--- src/rtl/addsub_multicycle.sv ---
// Chunked add/subtract with carry-in: WIDTH-bit operands are summed CHUNK bits
// per cycle through a registered carry, with valid/ready handshakes on both sides.
//
// state | meaning
// IDLE  | waiting for an operation, in_ready high
// RUN   | summing one chunk per cycle, low chunk first
// DONE  | result held with out_valid high until out_ready
module addsub_multicycle #(
    parameter int WIDTH = 16,
    parameter int CHUNK = 4
) (
    input  logic             CLK,
    input  logic             RESET,
    input  logic             in_valid,
    output logic             in_ready,
    input  logic [WIDTH-1:0] I0,
    input  logic [WIDTH-1:0] I1,
    input  logic             SUB,
    input  logic             CIN,
    output logic             out_valid,
    input  logic             out_ready,
    output logic [WIDTH-1:0] O,
    output logic             COUT,
    output logic             V
);

    localparam int K  = WIDTH / CHUNK;
    localparam int IW = (K > 1) ? $clog2(K) : 1;
    localparam logic [IW-1:0] LAST_IDX = IW'(K - 1);

    if (CHUNK < 1 || CHUNK > WIDTH || (WIDTH % CHUNK) != 0) begin : g_bad_params
        $error("addsub_multicycle: CHUNK must divide WIDTH and lie in 1..WIDTH");
    end

    typedef enum logic [1:0] {
        IDLE = 2'd0,
        RUN  = 2'd1,
        DONE = 2'd2
    } state_t;

    state_t           state_q,     state_d;
    logic [IW-1:0]    idx_q,       idx_d;
    logic             carry_q,     carry_d;
    logic [WIDTH-1:0] a_q,         a_d;
    logic [WIDTH-1:0] b_q,         b_d;
    logic [WIDTH-1:0] o_q,         o_d;
    logic             cout_q,      cout_d;
    logic             v_q,         v_d;
    logic             in_ready_q,  in_ready_d;
    logic             out_valid_q, out_valid_d;

    logic [CHUNK-1:0] chunk_a;
    logic [CHUNK-1:0] chunk_b;
    logic [CHUNK:0]   sum;
    logic             msb_carry_in;

    always_comb begin
        state_d     = state_q;
        idx_d       = idx_q;
        carry_d     = carry_q;
        a_d         = a_q;
        b_d         = b_q;
        o_d         = o_q;
        cout_d      = cout_q;
        v_d         = v_q;
        in_ready_d  = in_ready_q;
        out_valid_d = out_valid_q;

        chunk_a = '0;
        chunk_b = '0;
        for (int j = 0; j < K; j++) begin
            if (idx_q == IW'(j)) begin
                chunk_a = a_q[j*CHUNK +: CHUNK];
                chunk_b = b_q[j*CHUNK +: CHUNK];
            end
        end
        sum = {1'b0, chunk_a} + {1'b0, chunk_b} + {{CHUNK{1'b0}}, carry_q};
        // Carry into the top bit of the chunk, recovered from its sum bit.
        msb_carry_in = sum[CHUNK-1] ^ chunk_a[CHUNK-1] ^ chunk_b[CHUNK-1];

        case (state_q)
            IDLE: begin
                if (in_valid) begin
                    a_d        = I0;
                    b_d        = SUB ? ~I1 : I1;
                    carry_d    = CIN;
                    idx_d      = '0;
                    state_d    = RUN;
                    in_ready_d = 1'b0;
                end
            end
            RUN: begin
                for (int j = 0; j < K; j++) begin
                    if (idx_q == IW'(j)) begin
                        o_d[j*CHUNK +: CHUNK] = sum[CHUNK-1:0];
                    end
                end
                carry_d = sum[CHUNK];
                if (idx_q == LAST_IDX) begin
                    cout_d      = sum[CHUNK];
                    v_d         = msb_carry_in ^ sum[CHUNK];
                    state_d     = DONE;
                    out_valid_d = 1'b1;
                end else begin
                    idx_d = idx_q + 1'b1;
                end
            end
            DONE: begin
                if (out_ready) begin
                    state_d     = IDLE;
                    out_valid_d = 1'b0;
                    in_ready_d  = 1'b1;
                end
            end
            default: begin
                state_d     = IDLE;
                out_valid_d = 1'b0;
                in_ready_d  = 1'b1;
            end
        endcase
    end

    always_ff @(posedge CLK) begin
        if (RESET) begin
            state_q     <= IDLE;
            idx_q       <= '0;
            carry_q     <= 1'b0;
            a_q         <= '0;
            b_q         <= '0;
            o_q         <= '0;
            cout_q      <= 1'b0;
            v_q         <= 1'b0;
            in_ready_q  <= 1'b1;
            out_valid_q <= 1'b0;
        end else begin
            state_q     <= state_d;
            idx_q       <= idx_d;
            carry_q     <= carry_d;
            a_q         <= a_d;
            b_q         <= b_d;
            o_q         <= o_d;
            cout_q      <= cout_d;
            v_q         <= v_d;
            in_ready_q  <= in_ready_d;
            out_valid_q <= out_valid_d;
        end
    end

    assign in_ready  = in_ready_q;
    assign out_valid = out_valid_q;
    assign O         = o_q;
    assign COUT      = cout_q;
    assign V         = v_q;

endmodule
--- config.mk ---
export PLATFORM = asap7
export DESIGN_NAME = addsub_multicycle
export DESIGN_NICKNAME = d
export VERILOG_FILES = /design/src/rtl/addsub_multicycle.sv
export SDC_FILE = /design/constraint.sdc
export NUM_CORES = 1
export LEC_CHECK = 0
export ABC_AREA = 1
export BUFFER_PORTS_ARGS = -buffer_cell BUFx2_ASAP7_75t_R
export CORE_AREA = 2.5 2.5 16.2 16.4
export CORNER = WC
export DETAILED_ROUTE_END_ITERATION = 8
export DIE_AREA = 0 0 18.7 18.9
export PLACE_DENSITY = 0.43
export SYNTH_ARGS = -nofsm -noshare
export SYNTH_HDL_FRONTEND = slang
export SYNTH_SLANG_ARGS = --single-unit
export TNS_END_PERCENT = 5
--- constraint.sdc ---
# times in ps, capacitances in fF
create_clock -name CLK -period 705 [get_ports CLK]
set_clock_uncertainty 10 [all_clocks]
set_input_delay 35.25 -clock CLK [delete_from_list [all_inputs] [get_ports CLK]]
set_output_delay 35.25 -clock CLK [all_outputs]
set_load 1 [all_outputs]
==> out/results.tsv, run 1 <==
metric	value	unit
run status	finished clean	
Worst-Skew Late Latency	92	ps
final count of hold timing violations	0	
Initial DRC Count	69	
ANT nets after route	0	
Max Cap Viol	0	
DIE WIDTH	18.7	um
register area	16.6	um^2
core box area	184	um^2
Initial DRT Pass Iterations	3	
placed inst area	50.0	um^2
Critical Path Source	idx_q[1]	
Final Cell Area	54.5	um^2
critical path required time	779	ps
# diodes	0	
Synth Net Count	407	
RR Startpoint	idx_q[1]	
CP startpoint kind	flip-flop	
leak pwr	0.660	uW
post-layout min period	658	ps
instance count of the mapped netlist	366	
CTS tree	done	
M2 wire length	477	um
FF+latch count, synth	57	
Tot Pwr	190	uW
CP max FO	5	
effective utilization at floorplan	24.9	%
Reg power frac	44.9	%
clock power share	30.9	%
Worst-path clk slew	32	ps
Post-CTS Setup Bufs	0	
vias in the first global route	2923	
Post-Syn Area	45.9	um^2
RSZ-0062 raised after global routing	no	
area share of the largest cell type after synthesis	36.2	%
post-synth top area cell	DFFHQNx1	
num rows	50	
Chip Height	18.9	um
Final GP Congestion	0.535	
Comb pwr share	24.2	%
fin crit share	93.3	%
endpoints failing setup	0	
Data arrival, critical path	731	ps
largest net degree at the start of global routing	51	
switching part of the total	28.3	%
slew margin rel.	14.2	%
Commonest cells post-synth	DFFHQNx1, INVx1, BUFx2	
YS warnings	1	
Post-synth top flop	DFFHQNx1	
largest cells by area after synthesis	DFFHQNx1, OA21x2, BUFx2	
r2r setup slk	47	ps
post_cts resized	0	
first-pass GRT wire length	1610	um
R2R cell count	11	
RR Endpoint	O[2]	
GRT Total Usage	3.69	%
min-delay src	I0[13]	
multi-input logic area	22.9	um^2
H-tree depth	3	
PortBufs	57	
Least-Margin Pin Slew	275	ps
Yosys cell types	29	
clk root buf	BUFx4	
pwr dens	3480	nW/um^2
critical path endpoint category	flip-flop	
Avg Cell Area, Syn	0.125	um^2
grt ovf	0	
DIE AREA	353	um^2
HPWL after DPL	804	um
register area share after synthesis	36.2	%
number of clock sinks	57	
Sw Pwr	53.7	uW
Fmax	1520	MHz
M4 WL post-DR	83	um
Crit Path Category	flip-flop to flip-flop	
M3 WL	441	um
Vias/cell	5.71	
Final Slew Violations	0	
Longest Clk Path Bufs	2	
crit path capture	O[2]	
TritonCTS Buffers	9	
I/O Pins	58	
# DRC	0	
final net count	479	
fillcell total	910	
total wire length	1040	um
post-DR wirelength/cell	1.91	um
Power Internal	135	uW
worst hold path type	primary input to flip-flop	
Setup TNS	0	ps
VDD IR max	803	uV
DR vias	3101	
ratio of cells with drive above 1 in the final layout	50.3	%
layout overhead on the synthesized area	18.8	%
async set-reset flop share out of synthesis	0	%
## cell usage in the layout (no fill, tap or decap)
cell	count
BUFx10	1
NOR2x1	11
OR3x1	2
INVx1	55
OAI22x1	1
XOR2x2	11
NOR2x2	3
OA211x2	25
INVx3	2
NAND2x1	31
DFFHQNx1	57
BUFx3	1
OAI21x1	17
BUFx4f	3
AO32x1	1
AOI21x1	23
BUFx2	105
AO22x1	2
AND2x4	1
FAx1	3
AND2x2	10
INVx2	4
OA21x2	39
AO21x1	9
XNOR2x2	6
AND3x1	2
INVx8	1
BUFx4	9
AO221x1	2
NAND2x2	2
AOI22x1	4
## metal layers
| metal | GRT usage (%) | up-vias | part of all wire [%] |
|---|---|---|---|
| M1 | - | 1300 | - |
| M2 | 8.57 | 1656 | 46 |
| M3 | 6.26 | 113 | 43 |
| M4 | 2.13 | 32 | 8.0 |
| M5 | 1.29 | 0 | 3.3 |
| M6 | 0 | 0 | 0 |
| M7 | 0 | - | 0 |
## worst min-delay path by stage
stage	endpoint	slack [ps]	cells after the start
after detailed placement	a_q[4]	68	2
final	a_q[13]	8	3
after floorplan	a_q[0]	42	1
after CTS	b_q[2]	0.05	3
after global placement	in_ready	67	1
after global routing	a_q[7]	0.05	3
## registers in the layout, summed over array words and instances, names as in the netlist
signal and flops:
idx_q 2, state_q 2, carry_q 1, in_ready 1
b_q 16, V 1, a_q 16, COUT 1
O 16, out_valid 1
## worst max-delay path: stages (launching register included)
cell and delay [ps]:
DFFHQNx1 103, INVx3 36, NOR2x1 41, AO22x1 53, AO221x1 56, FAx1 38
INVx1 27, FAx1 56, FAx1 105, INVx1 51, NAND2x1 19, OA211x2 54
## timing repair
action                                  CTS  global route
endpoints found under the hold margin    29             2
endpoints found under the setup margin    0             0
hold buffers                             37             2
## kinds of logic after synthesis
kind of cell	count (synthesis)	share of synthesized area (%)
adder cells (fa/ha/maj)	3	1.33
AO/OA/AOI/OAI	123	30.0
XOR/XNOR	17	5.94
AND/OR/NAND/NOR	62	12.6
buffers and inverters	104	14.0
flip-flops	57	36.2
## stage by stage
step | utilization (%) | worst slack [ps] | std cells | hold slack [ps]
2_1_floorplan | - | 11.4 | 366 | 42.4
3_3_place_gp | 27.1 | 64.8 | 488 | 67.0
3_5_place_dp | 27.1 | 54.1 | 488 | 68.4
4_1_cts | 29.5 | 47.4 | 541 | 0.0495
5_1_grt | 29.6 | 21.4 | 543 | 0.0542
6_report | 29.6 | 47.1 | 543 | 8.27
## cell type report
cell class                      instances  area share [%]
Clock buffer                           15            2.97
Tap cell                              100            5.35
Inverter                               61            5.24
Clock inverter                          1           0.134
Sequential cell                        57            30.5
Timing Repair Buffer                  104            13.9
Multi-Input combinational cell        205            41.9
## power groups by stage
stage	registers [uW]	logic, uW	clock network, uW
detailed placement	87.9	43.5	0
global placement	87.9	43.4	0
global route	85.4	48.9	62.9
finish	85.2	45.9	58.7
CTS	85.2	46.4	60.0
floorplan	87.5	38.0	0
(Power assumes the default switching activity.)
==> run 2: changes to the inputs <==
--- a/config.mk
+++ b/config.mk
@@ -7,11 +7,12 @@
 export LEC_CHECK = 0
 export ABC_AREA = 1
 export BUFFER_PORTS_ARGS = -buffer_cell BUFx2_ASAP7_75t_R
-export CORE_AREA = 2.5 2.5 16.2 16.4
+export CORE_AREA = 2.5 2.5 11.3 11.5
 export CORNER = WC
 export DETAILED_ROUTE_END_ITERATION = 8
-export DIE_AREA = 0 0 18.7 18.9
-export PLACE_DENSITY = 0.43
+export DIE_AREA = 0 0 13.8 14
+export PLACE_DENSITY = 0.83
+export SLEW_MARGIN = 5
 export SYNTH_ARGS = -nofsm -noshare
 export SYNTH_HDL_FRONTEND = slang
 export SYNTH_SLANG_ARGS = --single-unit
==> constraint.sdc (replaced) <==
# times in ps, capacitances in fF
create_clock -name CLK -period 810 [get_ports CLK]
set_clock_uncertainty 10 [all_clocks]
set_input_delay 40.5 -clock CLK [delete_from_list [all_inputs] [get_ports CLK]]
set_output_delay 40.5 -clock CLK [all_outputs]
set_load 1 [all_outputs]
==> out/results.tsv, run 2 (synthesis gave the netlist of run 1 again) <==
metric	value	unit
run status	finished clean	
# DRC	0	
ratio of cells with drive above 1 in the final layout	50.0	%
largest net degree at the start of global routing	51	
Hold WS	8.68	ps
Longest Clk Path Bufs	2	
TritonCTS Buffers	9	
M2 wire length	329	um
CP startpoint kind	flip-flop	
critical path required time	873	ps
DIE AREA	193	um^2
clock power share	29.6	%
placed inst area	48.6	um^2
VDD IR max	1000	uV
Least-Margin Pin Slew	243	ps
Initial DRC Count	113	
Max Cap Viol	0	
CP max FO	6	
DR vias	3120	
Chip Height	14	um
Tot Pwr	161	uW
CTS tree	done	
Inst Count DP	447	
Worst-Skew Late Latency	94	ps
Worst-path clk slew	43	ps
most frequent cells in the layout	BUFx2, DFFHQNx1, INVx1	
layout overhead on the synthesized area	15.9	%
Comb pwr share	24.4	%
post-layout min period	724	ps
Setup TNS	0	ps
slew margin rel.	24.0	%
switching part of the total	28.2	%
post-DR wirelength/cell	1.77	um
clk root buf	BUFx2	
final net count	476	
commonest non-fill, non-tap cell in the layout	BUFx2	
fin crit share	89.3	%
I/O Pins	58	
endpoints failing setup	0	
Sw Pwr	45.4	uW
final count of hold timing violations	0	
grt ovf	0	
critical path endpoint category	flip-flop	
pwr dens	3020	nW/um^2
# diodes	0	
Initial DRT Pass Iterations	4	
Vias/cell	6.19	
H-tree depth	3	
ANT nets after route	0	
vias in the first global route	2852	
core box area	75.6	um^2
leak pwr	0.652	uW
Fmax	1380	MHz
Data arrival, critical path	786	ps
Final Slew Violations	0	
PortBufs	57	
number of clock sinks	57	
DIE WIDTH	13.8	um
worst hold path type	primary input to flip-flop	
Final GP Congestion	0.562	
Power Internal	115	uW
GRT Total Usage	5.63	%
M3 WL	432	um
Reg power frac	46.0	%
RSZ-0062 raised after global routing	no	
post-route insts no fill	504	
HPWL after DPL	660	um
Final Cell Area	53.2	um^2
Post-CTS Setup Bufs	0	
num rows	32	
total wire length	890	um
effective utilization at floorplan	60.7	%
Crit Path Category	flip-flop to flip-flop	
M4 WL post-DR	84	um
first-pass GRT wire length	1400	um
run 2: worst paths after layout:
kind | from | depth (start not counted) | endpoint | slack [ps]
worst max-delay path | idx_q[1] | 11 | O[2] | 86
worst min-delay path | CIN | 4 | carry_q | 9
worst max register to register | idx_q[1] | 11 | O[2] | 86
worst min register to register | in_ready | 1 | in_ready | 68
run 2: per-layer routing:
metal / track usage [%] / share of wire, % / vias up
M5: 2.52 / 4.8 / 0
M1: - / - / 1294
M2: 11.3 / 37 / 1634
M7: 0 / 0 / -
M6: 0 / 0 / 0
M3: 10.9 / 49 / 155
M4: 2.80 / 9.4 / 37
run 2: repair_timing:
item                      4_1_cts  5_1_grt
hold endpoints to repair       26        9
resized for setup               0        0
hold buffers                   32        9
run 2: power by group through the flow:
stage	clock (uW)	combinational, uW	sequential, uW
5_1_grt	49.8	41.2	74.2
2_1_floorplan	0	33.2	76.2
6_report	47.5	39.2	74.0
3_5_place_dp	0	36.4	76.6
4_1_cts	47.6	38.5	74.0
3_3_place_gp	0	36.1	76.6
run 2: area by class of cell:
cell class	instances	area, um^2
multi-input cells	205	22.9
fillers	416	22.4
flip-flops and latches	57	16.6
repair buffers	101	7.36
inverters	61	2.86
well taps	64	1.87
clock buffers	16	1.60
run 2: critical path, cell delays in order (launching register included):
cell and delay, ps:
DFFHQNx1 122, INVx3 42, NOR2x1 42, AO22x1 53
AO221x1 55, FAx1 38, INVx1 29, FAx1 84
FAx1 109, INVx1 48, NAND2x1 29, OA211x2 42
run 2: through the flow:
| step | setup WS (ps) | util (%) |
|---|---|---|
| after floorplan | 116 | - |
| after global placement | 114 | 64.3 |
| after detailed placement | 91.7 | 64.3 |
| after CTS | 87.8 | 69.5 |
| after global routing | 55.8 | 70.4 |
| final | 86.4 | 70.4 |
==> run 3: changes to the inputs <==
--- a/config.mk
+++ b/config.mk
@@ -7,11 +7,10 @@
 export LEC_CHECK = 0
 export ABC_AREA = 1
 export BUFFER_PORTS_ARGS = -buffer_cell BUFx2_ASAP7_75t_R
-export CORE_AREA = 2.5 2.5 11.3 11.5
+export CORE_AREA = 2.5 2.5 16.2 16.4
 export CORNER = WC
 export DETAILED_ROUTE_END_ITERATION = 8
-export DIE_AREA = 0 0 13.8 14
-export PLACE_DENSITY = 0.83
+export DIE_AREA = 0 0 18.7 18.9
 export SLEW_MARGIN = 5
 export SYNTH_ARGS = -nofsm -noshare
 export SYNTH_HDL_FRONTEND = slang
==> out/results.tsv, run 3 (synthesis gave the netlist of run 1 again) <==
metric	value	unit
slew margin rel.	20.7	%
pwr dens	3310	nW/um^2
TritonCTS Buffers	9	
fin crit share	92.3	%
H-tree depth	3	
run status	finished clean	
# DRC	0	
effective utilization at floorplan	24.9	%
slowest CP cell	DFFHQNx1	
vias in the first global route	2920	
core box area	184	um^2
Chip Height	18.9	um
fillcell total	907	
first-pass GRT wire length	1520	um
Crit Path Category	flip-flop to flip-flop	
CP max FO	13	
Initial DRT Pass Iterations	3	
critical path endpoint category	flip-flop	
HPWL after DPL	789	um
clk root buf	BUFx4	
M2 wire length	400	um
layout overhead on the synthesized area	18.0	%
final count of hold timing violations	0	
leak pwr	0.660	uW
total wire length	990	um
Least-Margin Pin Slew	254	ps
Setup TNS	0	ps
Hold WS	5.16	ps
Data arrival, critical path	806	ps
final net count	466	
RSZ-0062 raised after global routing	no	
worst-path cell chain	BUFx2 -> NOR2x2 -> AO221x1 -> FAx1 -> INVx1 -> FAx1 -> FAx1 -> INVx1 -> NAND2x1 -> OA211x2	
DIE WIDTH	18.7	um
post-layout min period	748	ps
M4 WL post-DR	112	um
Final Slew Violations	0	
VDD IR max	969	uV
num rows	50	
final core utilization	29.4	%
Final GP Congestion	0.585	
M3 WL	427	um
Worst-path clk slew	31	ps
ANT nets after route	0	
hold path cells	4	
most frequent cells in the layout	BUFx2, DFFHQNx1, INVx1	
most used cell, CP	FAx1	
critical path required time	868	ps
worst hold path type	primary input to flip-flop	
endpoints failing setup	0	
DIE AREA	353	um^2
I/O Pins	58	
placed inst area	49.7	um^2
Fmax	1340	MHz
PortBufs	57	
Slowest Stage Delay on Critical Path	124	ps
# diodes	0	
CTS tree	done	
largest net degree at the start of global routing	51	
grt ovf	0	
Max Cap Viol	0	
Longest Clk Path Bufs	2	
Post-CTS Setup Bufs	0	
Vias/cell	5.83	
Final Cell Area	54.2	um^2
post-DR wirelength/cell	1.87	um
CP startpoint kind	flip-flop	
Initial DRC Count	71	
commonest non-fill, non-tap cell in the layout	BUFx2	
DR vias	3089	
number of clock sinks	57	
ratio of cells with drive above 1 in the final layout	48.8	%
GRT Total Usage	3.47	%
Worst-Skew Late Latency	90	ps
R2R cell count	10	
## run 3: cell count changes in the layout (fill, tap and decap cells not counted)
cell,delta
BUFx24,+2
BUFx10,-1
BUFx2,-18
INVx3,+2
BUFx4f,-4
BUFx4,+9
## run 3: what timing repair did
item	CTS	global route
hold buffers	27	3
endpoints found under the hold margin	20	3
gates resized for setup	0	0
## run 3: worst max-delay path: cells and delay by family (launching register included)
kind,cells,cell delay (ps)
AO/OA/AOI/OAI,2,111
AND/OR/NAND/NOR,2,94
buffers and inverters,3,155
flip-flops,1,124
adder cells (fa/ha/maj),3,230
## run 3: cell type report
cell class              instances  area, um^2  area share [%]
clock buffers                  14        2.14            3.96
clock inverters                 2       0.146           0.269
inverters                      61        2.86            5.27
multi-input cells             205        22.9            42.2
flip-flops and latches         57        16.6            30.7
well taps                     100        2.92            5.38
repair buffers                 91        6.63            12.2
## run 3: worst paths after layout
check | startpoint | slack (ps) | to
min | I1[10] | 5 | b_q[10]
min reg2reg | in_ready | 66 | in_ready
max reg2reg | idx_q[0] | 62 | O[2]
max | idx_q[0] | 62 | O[2]
## run 3: per-stage QoR
| step | total power, uW | setup slack [ps] | cells |
|---|---|---|---|
| floorplan | 109 | 116 | 366 |
| global placement | 114 | 82.3 | 484 |
| detailed placement | 114 | 62.3 | 484 |
| CTS | 180 | 57.9 | 527 |
| global route | 185 | 28.9 | 530 |
| finish | 179 | 62.2 | 530 |
## run 3: power breakdown
part           internal (uW)  switching (uW)  total, uW
Combinational           18.6            19.9       38.9
Clock                   41.6            24.5       66.1
Sequential              71.5            2.59       74.3
Total                    132            46.9        179
## run 3: per-layer routing
| layer | vias to the layer above | share of wire, % | global-route usage (%) |
|---|---|---|---|
| M1 | 1274 | - | - |
| M2 | 1622 | 40 | 7.46 |
| M3 | 158 | 43 | 5.92 |
| M4 | 35 | 11 | 2.54 |
| M5 | 0 | 4.9 | 1.24 |
| M6 | 0 | 0 | 0 |
| M7 | - | 0 | 0 |
